File: src/rtl/pc_ctrl_nwide.sv
// pc_ctrl_nwide: N-wide fetch PC controller with taken-slot masking and a circular return-address stack
module pc_ctrl_nwide #(
  parameter int XLEN = 32,
  parameter int FETCH_WIDTH = 5,
  parameter int RAS_DEPTH = 8,
  parameter logic [XLEN-1:0] RESET_PC = 32'h0000_0000
) (
  input  logic                        clk,
  input  logic                        reset,
  input  logic                        parallel_mode,
  input  logic                        fetch_ready,
  input  logic [FETCH_WIDTH-1:0]      jump_i,
  input  logic [FETCH_WIDTH-1:0]      jalr_i,
  input  logic [FETCH_WIDTH-1:0]      call_i,
  input  logic [FETCH_WIDTH-1:0]      ret_i,
  input  logic [FETCH_WIDTH*XLEN-1:0] imm_i,
  input  logic                        redirect_valid,
  input  logic [XLEN-1:0]             redirect_pc,
  output logic [FETCH_WIDTH*XLEN-1:0] inst_addr,
  output logic [FETCH_WIDTH*XLEN-1:0] current_pc,
  output logic [FETCH_WIDTH*XLEN-1:0] pc_save,
  output logic [FETCH_WIDTH-1:0]      slot_valid,
  output logic [$clog2(RAS_DEPTH):0]  ras_count,
  output logic                        ras_overflow
);
  localparam int PW = $clog2(RAS_DEPTH);
  localparam int CW = PW + 1;
  localparam int TW = FETCH_WIDTH > 1 ? $clog2(FETCH_WIDTH) : 1;
  localparam logic [PW-1:0] P1 = 1;
  localparam logic [CW-1:0] C1 = 1;
  localparam logic [CW-1:0] FULL = CW'(RAS_DEPTH);

  logic [XLEN-1:0] pc_q, pc_d, nxt, cur_t, imm_t, tgt, top, ia0, step;
  logic [PW-1:0] ptr_q, ptr_d, wr_idx;
  logic [CW-1:0] cnt_q, cnt_d;
  logic ovf_q, ovf_d;
  logic [FETCH_WIDTH-1:0] act, jmp, jr, tk;
  logic [TW-1:0] t;
  logic has_t, call_t, ret_t, upd, push, pop, rep, empty, full, wr_en;
  logic [XLEN-1:0] cur [FETCH_WIDTH];
  logic [XLEN-1:0] imma [FETCH_WIDTH];
  logic [XLEN-1:0] ras_q [RAS_DEPTH];

  assign jmp = jump_i & act;
  assign jr = jalr_i & act;
  assign tk = jmp | jr;
  assign has_t = |tk;

  genvar k;
  for (k = 0; k < FETCH_WIDTH; k++) begin : g_slot
    assign act[k] = parallel_mode | (k == 0);
    assign imma[k] = imm_i[k*XLEN +: XLEN] & ~XLEN'(3);
    assign cur[k] = act[k] ? pc_q + XLEN'(4*k) : pc_q;
    assign current_pc[k*XLEN +: XLEN] = cur[k];
    assign pc_save[k*XLEN +: XLEN] = tk[k] ? cur[k] + XLEN'(4) : cur[k] + imma[k];
    assign slot_valid[k] = reset & act[k] & (~has_t | (TW'(k) <= t));
    assign inst_addr[k*XLEN +: XLEN] = !reset ? RESET_PC : parallel_mode ? ia0 + XLEN'(4*k) : ia0;
  end

  // Select the lowest taken slot; scanning downward lets the lowest index win
  always_comb begin
    t = '0;
    imm_t = '0;
    call_t = 1'b0;
    ret_t = 1'b0;
    for (int i = FETCH_WIDTH - 1; i >= 0; i--)
      if (tk[i]) begin
        t = TW'(i);
        imm_t = imma[i];
        call_t = call_i[i];
        ret_t = ret_i[i] & jr[i] & ~jmp[i];
      end
  end

  assign cur_t = pc_q + XLEN'({t, 2'b00});
  assign tgt = cur_t + imm_t;
  assign top = ras_q[ptr_q - P1];
  assign empty = cnt_q == '0;
  assign full = cnt_q == FULL;
  assign step = parallel_mode ? XLEN'(4*FETCH_WIDTH) : XLEN'(4);
  assign nxt = !has_t ? pc_q + step : (ret_t & ~empty) ? top : tgt;
  assign ia0 = redirect_valid ? redirect_pc : fetch_ready ? nxt : pc_q;
  assign pc_d = ia0;

  // RAS bookkeeping: a call/ret pair rewrites the top instead of popping then pushing
  assign upd = fetch_ready & ~redirect_valid & has_t;
  assign push = upd & call_t & ~ret_t;
  assign pop = upd & ret_t & ~call_t & ~empty;
  assign rep = upd & call_t & ret_t;
  assign wr_en = reset & (push | rep);
  assign wr_idx = (rep & ~empty) ? ptr_q - P1 : ptr_q;
  assign ptr_d = redirect_valid ? '0 : (push | (rep & empty)) ? ptr_q + P1 : pop ? ptr_q - P1 : ptr_q;
  assign cnt_d = redirect_valid ? '0 : ((push & ~full) | (rep & empty)) ? cnt_q + C1 : pop ? cnt_q - C1 : cnt_q;
  assign ovf_d = ~redirect_valid & (ovf_q | (push & full));

  // Control state: held on stall, flushed by reset
  always_ff @(posedge clk or negedge reset)
    if (!reset) begin
      pc_q <= RESET_PC;
      ptr_q <= '0;
      cnt_q <= '0;
      ovf_q <= 1'b0;
    end else begin
      pc_q <= pc_d;
      ptr_q <= ptr_d;
      cnt_q <= cnt_d;
      ovf_q <= ovf_d;
    end

  // Stack storage needs no reset; validity is tracked by the count
  always_ff @(posedge clk)
    if (wr_en) ras_q[wr_idx] <= cur_t + XLEN'(4);

  assign ras_count = cnt_q;
  assign ras_overflow = ovf_q;
endmodule

File: config.mk
export PLATFORM = ihp-sg13g2
export DESIGN_NAME = pc_ctrl_nwide
export DESIGN_NICKNAME = d
export VERILOG_FILES = /design/src/rtl/pc_ctrl_nwide.sv
export SDC_FILE = /design/constraint.sdc
export NUM_CORES = 1
export LEC_CHECK = 0
export BUFFER_PORTS_ARGS = -buffer_cell sg13g2_buf_4
export CAP_MARGIN = 20
export CORE_ASPECT_RATIO = 1.75
export CORE_MARGIN = 35
export CORE_UTILIZATION = 64
export CTS_BUF_LIST = sg13g2_buf_4 sg13g2_buf_8 sg13g2_buf_16
export DETAILED_ROUTE_END_ITERATION = 10
export PLACE_DENSITY = 0.91
export SKIP_CTS_REPAIR_TIMING = 1
export SLEW_MARGIN = 30
export SYNTH_ARGS = -nofsm -noshare
export SYNTH_HDL_FRONTEND = slang
export SYNTH_SLANG_ARGS = --single-unit
File: constraint.sdc
create_clock -name clk -period 9.9 [get_ports clk]
set_input_delay 1.485 -clock clk [delete_from_list [all_inputs] [get_ports clk]]
set_output_delay 1.485 -clock clk [all_outputs]
set_load 0.01 [all_outputs]
File: ihp-sg13g2_excerpts/config.mk
# Some lines of ihp-sg13g2/config.mk
# The design's config.mk overrides what is set with ?=.
export DONT_USE_CELLS += \
sg13g2_lgcp_1 \
sg13g2_sighold \
sg13g2_slgcp_1 \
sg13g2_dfrbp_2
export CORE_MARGIN ?= 17.5
export PLACE_DENSITY ?= 0.65
export MIN_ROUTING_LAYER    ?= Metal2
export MAX_ROUTING_LAYER    ?= Metal5
File: ihp-sg13g2_excerpts/tech.lef
# Some lines of ihp-sg13g2/lef/sg13g2_tech.lef
LAYER Metal1
  TYPE ROUTING ;
  DIRECTION HORIZONTAL ;
  PITCH 0.42 ;
  WIDTH 0.16 ;
END Metal1
LAYER Metal2
  TYPE ROUTING ;
  DIRECTION VERTICAL ;
  PITCH 0.48 ;
  WIDTH 0.20 ;
END Metal2
LAYER Metal3
  TYPE ROUTING ;
  DIRECTION HORIZONTAL ;
  PITCH 0.42 ;
  WIDTH 0.20 ;
END Metal3
LAYER Metal4
  TYPE ROUTING ;
  DIRECTION VERTICAL ;
  PITCH 0.48 ;
  WIDTH 0.20 ;
END Metal4
LAYER Metal5
  TYPE ROUTING ;
  DIRECTION HORIZONTAL ;
  PITCH 0.42 ;
  WIDTH 0.20 ;
END Metal5
# Some lines of ihp-sg13g2/lef/sg13g2_stdcell.lef
SITE CoreSite
  CLASS CORE ;
  SIZE 0.48 BY 3.78 ;
END CoreSite
File: ihp-sg13g2_excerpts/setRC.tcl
# Some lines of ihp-sg13g2/setRC.tcl
# kohm/um and pF/um, for estimates until the routed wires are extracted.
set_layer_rc -layer Metal2 -resistance 2.53519E-03 -capacitance 1.69121E-04
set_layer_rc -layer Metal3 -resistance 1.54329E-03 -capacitance 1.82832E-04
set_layer_rc -layer Metal4 -resistance 6.31424E-04 -capacitance 1.66454E-04
set_layer_rc -layer Metal5 -resistance 6.84051E-04 -capacitance 8.57431E-05
set_wire_rc -signal -resistance 2.07259E-03 -capacitance 1.73072E-04
set_wire_rc -clock -resistance 2.48603E-03 -capacitance 1.44812E-04
File: ihp-sg13g2_excerpts/cells.lib
/* Parts of the Liberty data used for synthesis and timing (excerpt, values as in the source). It
   holds, for a selection of cell families, the type with the most total area after synthesis. Some
   cells of the worst setup path after layout are included. Delay tables are given for some arcs of
   that path, cut to the rows and columns near its slews and loads. Where several tables fit an
   arc's edges, the slowest sets its delay; tables that set no delay on this path are left out. The
   other tables are samples, cut to their first index points. Other cells, attributes and tables are
   omitted. */
/* ihp-sg13g2/lib/sg13g2_stdcell_typ_1p20V_25C.lib */
library (sg13g2_stdcell_typ_1p20V_25C) {
  delay_model : table_lookup;
  capacitive_load_unit (1,pf);
  leakage_power_unit : "1pW";
  time_unit : "1ns";
  voltage_unit : "1V";
  input_threshold_pct_fall : 50;
  input_threshold_pct_rise : 50;
  nom_temperature : 25;
  nom_voltage : 1.2;
  output_threshold_pct_fall : 50;
  output_threshold_pct_rise : 50;
  slew_lower_threshold_pct_fall : 20;
  slew_lower_threshold_pct_rise : 20;
  slew_upper_threshold_pct_fall : 80;
  slew_upper_threshold_pct_rise : 80;
  operating_conditions (sg13g2_stdcell_typ_1p20V_25C) {
    process : 1;
    temperature : 25;
    voltage : 1.2;
  }
  lu_table_template (TIMING_DELAY_7x7ds1) {
    variable_1 : input_net_transition;
    variable_2 : total_output_net_capacitance;
  }
  power_lut_template (passive_POWER_7x1ds1) {
    variable_1 : input_transition_time;
  }
  cell (sg13g2_a21o_1) {
    area : 12.7008;
    pin (X) {
      direction : "output";
      function : "((A1*A2)+B1)";
      timing () {
        related_pin : "A2";
        timing_sense : positive_unate;
        timing_type : combinational;
        when : "!B1";
        cell_fall (TIMING_DELAY_7x7ds1) {
          index_1 ("0.0186, 0.0966, 0.174");
          index_2 ("0.001, 0.0234, 0.039");
          values ( \
            "0.100553, 0.165033, 0.201213", \
            "0.131804, 0.196942, 0.23306", \
            "0.153553, 0.220067, 0.256482" \
          );
        }
      }
    }
    pin (A1) {
      direction : "input";
      capacitance : 0.00271758;
      rise_capacitance : 0.00270998;
      fall_capacitance : 0.00272519;
    }
    pin (A2) {
      direction : "input";
      capacitance : 0.00280734;
      rise_capacitance : 0.00285139;
      fall_capacitance : 0.00276328;
    }
    pin (B1) {
      direction : "input";
      capacitance : 0.00263163;
      rise_capacitance : 0.00269596;
      fall_capacitance : 0.00256731;
    }
  }
  cell (sg13g2_buf_1) {
    area : 7.2576;
    cell_leakage_power : 110.317;
    pin (X) {
      direction : "output";
      function : "A";
    }
    pin (A) {
      direction : "input";
      capacitance : 0.00226339;
      rise_capacitance : 0.00229273;
      fall_capacitance : 0.00223405;
    }
  }
  cell (sg13g2_buf_4) {
    area : 14.5152;
    pin (X) {
      direction : "output";
      function : "A";
      timing () {
        related_pin : "A";
        timing_sense : positive_unate;
        timing_type : combinational;
        cell_rise (TIMING_DELAY_7x7ds1) {
          index_1 ("0.0186, 0.0966, 0.174");
          index_2 ("0.001, 0.0936, 0.156");
          values ( \
            "0.0708627, 0.146472, 0.190494", \
            "0.112562, 0.189354, 0.233147", \
            "0.142069, 0.221334, 0.264958" \
          );
        }
      }
    }
    pin (A) {
      direction : "input";
      capacitance : 0.00370215;
      rise_capacitance : 0.0038592;
      fall_capacitance : 0.00354511;
    }
  }
  cell (sg13g2_dfrbpq_1) {
    area : 48.9888;
    cell_leakage_power : 510.516;
    pin (Q) {
      direction : "output";
      function : "IQ";
    }
    pin (CLK) {
      direction : "input";
      capacitance : 0.00276968;
      rise_capacitance : 0.00296935;
      fall_capacitance : 0.00253673;
      internal_power () {
        rise_power (passive_POWER_7x1ds1) {
          index_1 ("0.0186, 0.0966, 0.174");
          values ( \
            "0.0110468, 0.0106605, 0.0106869" \
          );
        }
      }
    }
    pin (D) {
      direction : "input";
      capacitance : 0.00141962;
      rise_capacitance : 0.00140953;
      fall_capacitance : 0.00142972;
    }
    pin (RESET_B) {
      direction : "input";
      capacitance : 0.00508666;
      rise_capacitance : 0.00509659;
      fall_capacitance : 0.00507838;
    }
    ff (IQ,IQN) {
      clear : "RESET_B'";
      clocked_on : "CLK";
      next_state : "D";
    }
  }
  cell (sg13g2_nand2_1) {
    area : 7.2576;
    cell_leakage_power : 81.2456;
    pin (Y) {
      direction : "output";
      function : "!(A*B)";
    }
    pin (A) {
      direction : "input";
      capacitance : 0.00288593;
      rise_capacitance : 0.00292764;
      fall_capacitance : 0.00284422;
    }
    pin (B) {
      direction : "input";
      capacitance : 0.00297812;
      rise_capacitance : 0.00309603;
      fall_capacitance : 0.0028602;
    }
  }
  cell (sg13g2_nand2_2) {
    area : 10.8864;
    pin (Y) {
      direction : "output";
      function : "!(A*B)";
      timing () {
        related_pin : "A";
        timing_sense : negative_unate;
        timing_type : combinational;
        cell_fall (TIMING_DELAY_7x7ds1) {
          index_1 ("0.0186, 0.0966, 0.174");
          index_2 ("0.001, 0.0468");
          values ( \
            "0.027759, 0.128487", \
            "0.0486642, 0.169885", \
            "0.0604594, 0.205843" \
          );
        }
      }
    }
    pin (A) {
      direction : "input";
      capacitance : 0.00559162;
      rise_capacitance : 0.00568422;
      fall_capacitance : 0.00549903;
    }
    pin (B) {
      direction : "input";
      capacitance : 0.00571313;
      rise_capacitance : 0.00595231;
      fall_capacitance : 0.00547395;
    }
  }
  cell (sg13g2_nor2_2) {
    area : 10.8864;
    pin (Y) {
      direction : "output";
      function : "!(A+B)";
      timing () {
        related_pin : "B";
        timing_sense : negative_unate;
        timing_type : combinational;
        cell_fall (TIMING_DELAY_7x7ds1) {
          index_1 ("0.174, 0.3294, 0.6408");
          index_2 ("0.001, 0.0234");
          values ( \
            "0.0485818, 0.112864", \
            "0.060578, 0.150354", \
            "0.0757694, 0.202549" \
          );
        }
      }
    }
    pin (A) {
      direction : "input";
      capacitance : 0.00580332;
      rise_capacitance : 0.0057576;
      fall_capacitance : 0.00584904;
    }
    pin (B) {
      direction : "input";
      capacitance : 0.00560432;
      rise_capacitance : 0.00575112;
      fall_capacitance : 0.00545751;
    }
  }
  cell (sg13g2_o21ai_1) {
    area : 9.072;
    cell_leakage_power : 126.64;
    pin (Y) {
      direction : "output";
      function : "!((A1+A2)*B1)";
      timing () {
        related_pin : "A1";
        timing_sense : negative_unate;
        timing_type : combinational;
        cell_rise (TIMING_DELAY_7x7ds1) {
          index_1 ("0.0186, 0.0966, 0.174, 0.3294");
          index_2 ("0.001, 0.0234");
          values ( \
            "0.0668415, 0.223627", \
            "0.0953483, 0.256032", \
            "0.113884, 0.283765", \
            "0.14018, 0.334521" \
          );
        }
      }
    }
    pin (A1) {
      direction : "input";
      capacitance : 0.00337155;
      rise_capacitance : 0.00346418;
      fall_capacitance : 0.00327892;
    }
    pin (A2) {
      direction : "input";
      capacitance : 0.0033406;
      rise_capacitance : 0.00352754;
      fall_capacitance : 0.00315366;
    }
    pin (B1) {
      direction : "input";
      capacitance : 0.00320963;
      rise_capacitance : 0.00329962;
      fall_capacitance : 0.00311964;
    }
  }
  cell (sg13g2_xnor2_1) {
    area : 14.5152;
    cell_leakage_power : 194.767;
    pin (Y) {
      direction : "output";
      function : "!(A^B)";
    }
    pin (A) {
      direction : "input";
      capacitance : 0.00562179;
      rise_capacitance : 0.00565498;
      fall_capacitance : 0.0055886;
    }
    pin (B) {
      direction : "input";
      capacitance : 0.00508831;
      rise_capacitance : 0.00510961;
      fall_capacitance : 0.00506701;
    }
  }
  cell (sg13g2_xor2_1) {
    area : 14.5152;
    pin (X) {
      direction : "output";
      function : "(A^B)";
      timing () {
        related_pin : "B";
        timing_sense : non_unate;
        timing_type : combinational;
        cell_rise (TIMING_DELAY_7x7ds1) {
          index_1 ("0.0186, 0.0966, 0.174");
          index_2 ("0.001, 0.0234, 0.039");
          values ( \
            "0.0503842, 0.183117, 0.273298", \
            "0.0767082, 0.215298, 0.305925", \
            "0.0917659, 0.242442, 0.334193" \
          );
        }
      }
    }
    pin (A) {
      direction : "input";
      capacitance : 0.00574527;
      rise_capacitance : 0.00581365;
      fall_capacitance : 0.00567688;
    }
    pin (B) {
      direction : "input";
      capacitance : 0.00513561;
      rise_capacitance : 0.00521677;
      fall_capacitance : 0.00505445;
    }
  }
}
# Word-level counts from Yosys, hierarchy flattened
# Memories as Yosys holds them, arrays and structs flattened.
# Cells that the tools add are included.
# totals
elab_cells	143
in_bits	217
output_inout_bits	490
memories	1
ram_bits	256
regBits	40
# classes
n_addsub	25
n_bitwise	52
n_eq_ne	1
order_cmp	4
reduce_logical	4
muxes	52
# memory_table
name	depth	word_bits	read_ports	rd_ports_with_merged_regs	write_ports	line_no	rtl
ras_q	8	32	1	0	1	42	logic [XLEN-1:0] ras_q [RAS_DEPTH];
# op_table
cell	n
32-bit two-way mux	27
32-bit by 3-bit adder with 32-bit output (second input constant)	7
32-bit adder	6
32-bit by 4-bit adder with 32-bit output (second input constant)	4
32-bit by 5-bit adder with 32-bit output	2
32-bit by 5-bit adder with 32-bit output (second input constant)	2
1-bit AND	30
3-bit two-way mux	9
1-bit two-way mux	12
4-bit two-way mux	3
1-bit NOT	11
5-bit AND	2
1-bit OR	8
2-bit by 3-bit less-or-equal comparator with 1-bit output (first input constant)	2
3-bit nonzero test	2
5-bit two-way mux	1
5-bit OR	1
5-bit OR reduction	1
4-bit by 1-bit adder with 4-bit output (second input constant)	1
4-bit equality test (second input constant)	1
4-bit logical NOT	1
4-bit by 1-bit subtractor with 4-bit output (second input constant)	1
3-bit by 1-bit adder with 3-bit output (second input constant)	1
1-bit by 3-bit less-or-equal comparator with 1-bit output (first input constant)	1
2 further kinds	2

# Logic depth before layout (Yosys ltp)
# depth
ltp_word	16
depth_mapped	44
ltp_nobuf	31

# Worst setup path after synthesis
# Ideal clock, no wire load.
# synth_path
path_type	input-to-output
from	input parallel_mode
to	output pc_save[159]
path_slack_ps	2312
arrival_time_ps	6103
path_stages	44
n_path_buf	13
t_required_ps	8415
path_cell_list	buf_8 > nand2_2 > buf_8 > xnor2_1 > buf_8 > inv_4 > a21o_1 > o21ai_1 > buf_4 > a21oi_1 > nor4_2 > o21ai_1 > buf_4 > o21ai_1 > a21oi_1 > or4_1 > buf_1 > a221oi_1 > [8 not listed] > buf_4 > a221oi_1 > buf_2 > a221oi_1 > or4_1 > buf_4 > a221oi_1 > a21oi_1 > nor3_2 > nor2_2 > o21ai_1 > a22oi_1 > buf_4 > o21ai_1 > and2_1 > a22oi_1 > a21o_1 > xor2_1
# synth_between
elab_chain_cells	3
word_cells_on_any_way	7
cone_classes	add/sub: 2; mux: 2; bitwise: 3
# synth_lines
item	line_no	rtl
start: declaration	10	input logic parallel_mode,
32-bit two-way mux (*)	53	assign cur[k] = act[k] ? pc_q + XLEN'(4*k) : pc_q;
net current_pc[133]	20	output logic [FETCH_WIDTH*XLEN-1:0] current_pc,
32-bit adder or 32-bit by 3-bit adder with 32-bit output (tied branches)	55	assign pc_save[k*XLEN +: XLEN] = tk[k] ? cur[k] + XLEN'(4) : cur[k] + imma[k];
32-bit two-way mux (*)	55	
end: declaration	21	output logic [FETCH_WIDTH*XLEN-1:0] pc_save,
# The timed path passes the listed nets; every way through them passes the cells marked *.

# Worst setup path in the final report
# layout_path
from	input parallel_mode
to	output pc_save[159]
# layout_between
elab_chain_cells	3
word_cells_on_any_way	7
cone_classes	add/sub: 2; mux: 2; bitwise: 3
# layout_lines
item	line_no
32-bit two-way mux, or another cell as far along	53
32-bit adder, or another cell as far along	55
32-bit two-way mux (*)	55
# Every way passes the cells marked *; elsewhere a longest branch is shown, timed or not.

# Cells and area after synthesis, for the excerpt's cell types
# synth_cells_by_type
cell	n	total_area_um2
dfrbpq_1	296	14500.7
xnor2_1	409	5936.7
o21ai_1	540	4898.9
buf_1	668	4848.1
nand2_1	660	4790.0
xor2_1	106	1538.6
a21o_1	96	1219.3
buf_4	30	435.5
nor2_2	4	43.5
nand2_2	2	21.8
types not in the excerpt (31)	2370	24630.4
total	5181	62863.4

# Cell delays on the worst setup path of the routed design
# Loads are pin plus wire capacitance. Wire resistance can move a delay away from a plain table lookup.
# layout_launch
path_type	input-to-output
input_arrival_ns	1.4850
# layout_path_arcs
cell	arc	edges	wire_delay_in_ns	input_transition_ns	output_load_pF	cell_delay_ns
buf_4	A -> X	rise -> rise	0.0001	0.0002	0.0325	0.0864
buf_1	A -> X	rise -> rise	0.0004	0.0468	0.0329	0.1540
nand2_2	A -> Y	rise -> fall	0.0006	0.1398	0.0432	0.1783
xnor2_1	B -> Y	fall -> rise	0.0004	0.1597	0.0385	0.3318
inv_4	A -> Y	rise -> fall	0.0012	0.3400	0.0193	0.0808
a21o_1	A2 -> X	fall -> fall	0.0000	0.0624	0.0095	0.1426
o21ai_1	A2 -> Y	fall -> rise	0.0001	0.0456	0.0193	0.1992
a21oi_2	A1 -> Y	rise -> fall	0.0002	0.2180	0.0181	0.1402
nor4_2	B -> Y	fall -> rise	0.0002	0.0992	0.0302	0.3082
o21ai_1	A1 -> Y	rise -> fall	0.0002	0.3024	0.0278	0.2669
o21ai_1	A2 -> Y	fall -> rise	0.0008	0.2035	0.0170	0.2458
nand4_1	B -> Y	rise -> fall	0.0000	0.2146	0.0278	0.3610
[10 not listed]	--	--	--	--	--	--
a221oi_1	B2 -> Y	fall -> rise	0.0002	0.0925	0.0040	0.1612
a21oi_1	A1 -> Y	rise -> fall	0.0000	0.1201	0.0066	0.1022
nor3_2	C -> Y	fall -> rise	0.0001	0.0716	0.0295	0.1932
nor2_2	B -> Y	rise -> fall	0.0006	0.2149	0.0163	0.1001
o21ai_1	A2 -> Y	fall -> rise	0.0001	0.0721	0.0109	0.1500
a22oi_1	A2 -> Y	rise -> fall	0.0001	0.1415	0.0242	0.2027
o21ai_1	A1 -> Y	fall -> rise	0.0004	0.1645	0.0067	0.1545
and2_1	A -> X	rise -> rise	0.0001	0.1104	0.0061	0.1182
a22oi_1	A2 -> Y	rise -> fall	0.0001	0.0397	0.0040	0.0697
a21o_1	A2 -> X	fall -> fall	0.0000	0.0564	0.0066	0.1318
xor2_1	B -> X	fall -> rise	0.0001	0.0370	0.0047	0.0788
buf_4	A -> X	rise -> rise	0.0000	0.0783	0.0138	0.1133
# layout_path_end
arrival_time_ns	7.9374
t_required_ns	8.4150
path_slack_ns	0.4776

==> impl_metrics.env <==
export IMPL_status="completed"
export IMPL_metal2_usage=0.438
export IMPL_path_clk_slew_ps=20
export IMPL_critPathRequiredTime_ps=8420
export IMPL_synth_seq_cells=296
export IMPL_antenna_found_initial=0
export IMPL_fp_dieArea_um2=149000
export IMPL_yosysMostFrequentCell="buf_1"
export IMPL_drc=0
export IMPL_yosys_top_cells_area="dfrbpq_1 (23%), xnor2_1 (9.4%), o21ai_1 (7.8%)"
export IMPL_ctsLongestPathBuffers=3
export IMPL_finalSetupTns_ps=0
export IMPL_max_cap_violations=0
export IMPL_cts_root_buf="buf_16"
export IMPL_drt_first_iter_violations=4584
export IMPL_p_total_mw=5.60
export IMPL_antennaDiodeCount=0
export IMPL_peakVddDrop_mv=1.89
export IMPL_syn_avg_cell_area_um2=12.1
export IMPL_yosys_area_top_type="dfrbpq_1"
export IMPL_cts_tree="done"
export IMPL_grt_max_degree=9
export IMPL_maxSlewViolCount=0
export IMPL_n_tap_cell=0
export IMPL_worst_path_most_repeated_cell="a221oi_1"
export IMPL_grt_util_all_layers=0.178
export IMPL_initial_core_util=0.651
export IMPL_power_density_nw_per_um2=76.0
export IMPL_critPathCaptureType="output pin"
export IMPL_setup_violations_final=0
export IMPL_rsz0062_at_grt="no"
export IMPL_cts_sinks=296
export IMPL_drv_fanout=0
export IMPL_fin_crit_sh=0.952
export IMPL_rows=108
export IMPL_detail_route_antenna_nets=0
export IMPL_fin_util=0.764
export IMPL_detailed_place_area_um2=71500
export IMPL_finalNetCount=6013
export IMPL_grt_util_metal4=0.0414
export IMPL_grt_pass1_vias=36200
export IMPL_critical_path_top_delay_family="compound AO/OA/AOI/OAI gates"
export IMPL_cp_slowest_cell="a221oi_1"
export IMPL_whs_ps=293
export IMPL_synth_top_area_frac=0.231
export IMPL_crit_type="input pin to output pin"
export IMPL_cp_arrival_ps=7940
export IMPL_synth_cells=5181
export IMPL_cpPeakStageDelay_ps=380
export IMPL_hold_viol=0
export IMPL_ios=707
export IMPL_portBuffers=696
export IMPL_yosysUniqueCellTypes=41
export IMPL_grt_pass1_wl_um=300000
export IMPL_hp_class="flop to flop"
export IMPL_relSlewSlack=0.599
export IMPL_yosysWarnings=1
export IMPL_final_cell_area_um2=73800
export IMPL_critPathLaunchType="input pin"
export IMPL_core_um2=96600
export IMPL_tightest_slew_ps=1010
export IMPL_dr_pass1_iters=5
export IMPL_dieHeight_um=485
export IMPL_fmax_ghz=0.106
export IMPL_synth_area_um2=62900
export IMPL_metal3_usage=0.251
export IMPL_period_needed_ps=9420
export IMPL_grt_remaining_overflow=0
export IMPL_p_leak_nw=1950
export IMPL_clk_latency_ps=270
export IMPL_numCtsBuffers=46
export IMPL_skew_ps=9.83
export IMPL_path_buf_inv=4
export IMPL_grt_busiest_layer="Metal2"
export IMPL_num_vias=41400
export IMPL_synthTopCellsByCount="buf_1 (668), nand2_1 (660), o21ai_1 (540)"
export IMPL_vias_per_cell=7.15
export IMPL_wl_per_cell_um=36.7
export IMPL_rrSetupSlack_ps=4000
export IMPL_synthFlopType="dfrbpq_1"
export IMPL_synth_seq_area_share=0.231
export IMPL_drive_above_1_share=0.134
export IMPL_htree_levels=3
export IMPL_gp_congestion=0.643
export IMPL_dp_hpwl_um=175000
export IMPL_drt_total_wl_um=213000
export IMPL_synthToLayoutAreaGrowth_pct=17.3
export IMPL_chipWidth_um=307
export IMPL_crit_path_max_fanout=7
==> worst paths after layout <==
path	startpoint	end	cells past startpoint
worst max-delay path	parallel_mode	pc_save[159]	34
worst min-delay path	ras_q[7][4]$_DFFE_PP_	ras_q[7][4]$_DFFE_PP_	2
worst max register to register	pc_q[2]$_DFF_PN0_	ras_q[2][31]$_DFFE_PP_	26
worst min register to register	ras_q[7][4]$_DFFE_PP_	ras_q[7][4]$_DFFE_PP_	2
max in group asynchronous	reset	ras_count[2]$_DFFE_PN0P_	6
min in group asynchronous	reset	pc_q[10]$_DFF_PN0_	2
==> sequential cells by signal, summed over array words and instances, names as in the netlist <==
register      count
pc_q             32
ptr_q             3
ras_count         4
ras_overflow      1
ras_q           256
==> routing by layer <==
layer   vias up  routed length (um)
Metal2    19200               92700
Metal3     3621               86800
Metal1    18500                   -
Metal5        -                1090
Metal4      121               32200
==> layout by cell type (no fill, tap or decap), types with 96 or more instances in the layout <==
cell,instances
nand2_1,660
buf_1,391
a21oi_1,292
mux2_1,123
xor2_1,106
and2_1,165
nand2b_1,118
inv_1,191
a22oi_1,99
nor2_1,443
buf_4,696
dfrbpq_1,296
xnor2_1,409
o21ai_1,540
nand3_1,148
tiehi,256
a221oi_1,125
a21o_1,96
nor3_1,167
==> through the flow <==
step,instances,setup WS [ps]
final,5797,478
after global routing,5797,191
after CTS,5797,724
after detailed placement,5748,732
after global placement,5748,945
after floorplan,5436,2310
==> logic make-up after synthesis <==
logic type	Yosys count	share of synthesized area
AO/OA/AOI/OAI	1157	0.187
AND/OR/NAND/NOR	2055	0.277
flip-flops	296	0.231
multiplexers	183	0.0719
other	1	0.000115
buffers and inverters	974	0.115
XOR/XNOR	515	0.119
==> layout make-up <==
type | count | area [um2]
clock buffer | 49 | 2220
inverter | 199 | 1100
timing repair buffer | 1087 | 12900
sequential | 296 | 14500
fill | 4336 | 22800
tie | 256 | 1860
multi-input combinational | 3910 | 41100
==> worst reg2reg max path, delay by kind of cell (launching register included) <==
| family | cells | stage delay, ps |
|---|---|---|
| buffers and inverters | 3 | 720 |
| AOI/OAI and AO/OA | 3 | 560 |
| and+or+nand+nor | 17 | 3430 |
| DFF | 1 | 290 |
| xor gates and xnor gates | 2 | 550 |
| muxes | 1 | 230 |
==> where the power goes <==
group	internal (mW)	total (mW)	switching, mW
Combinational	1.12	2.62	1.50
Sequential	1.79	1.87	0.0794
Clock	0.720	1.10	0.383
No activity file was read; power rests on OpenSTA's default activity.
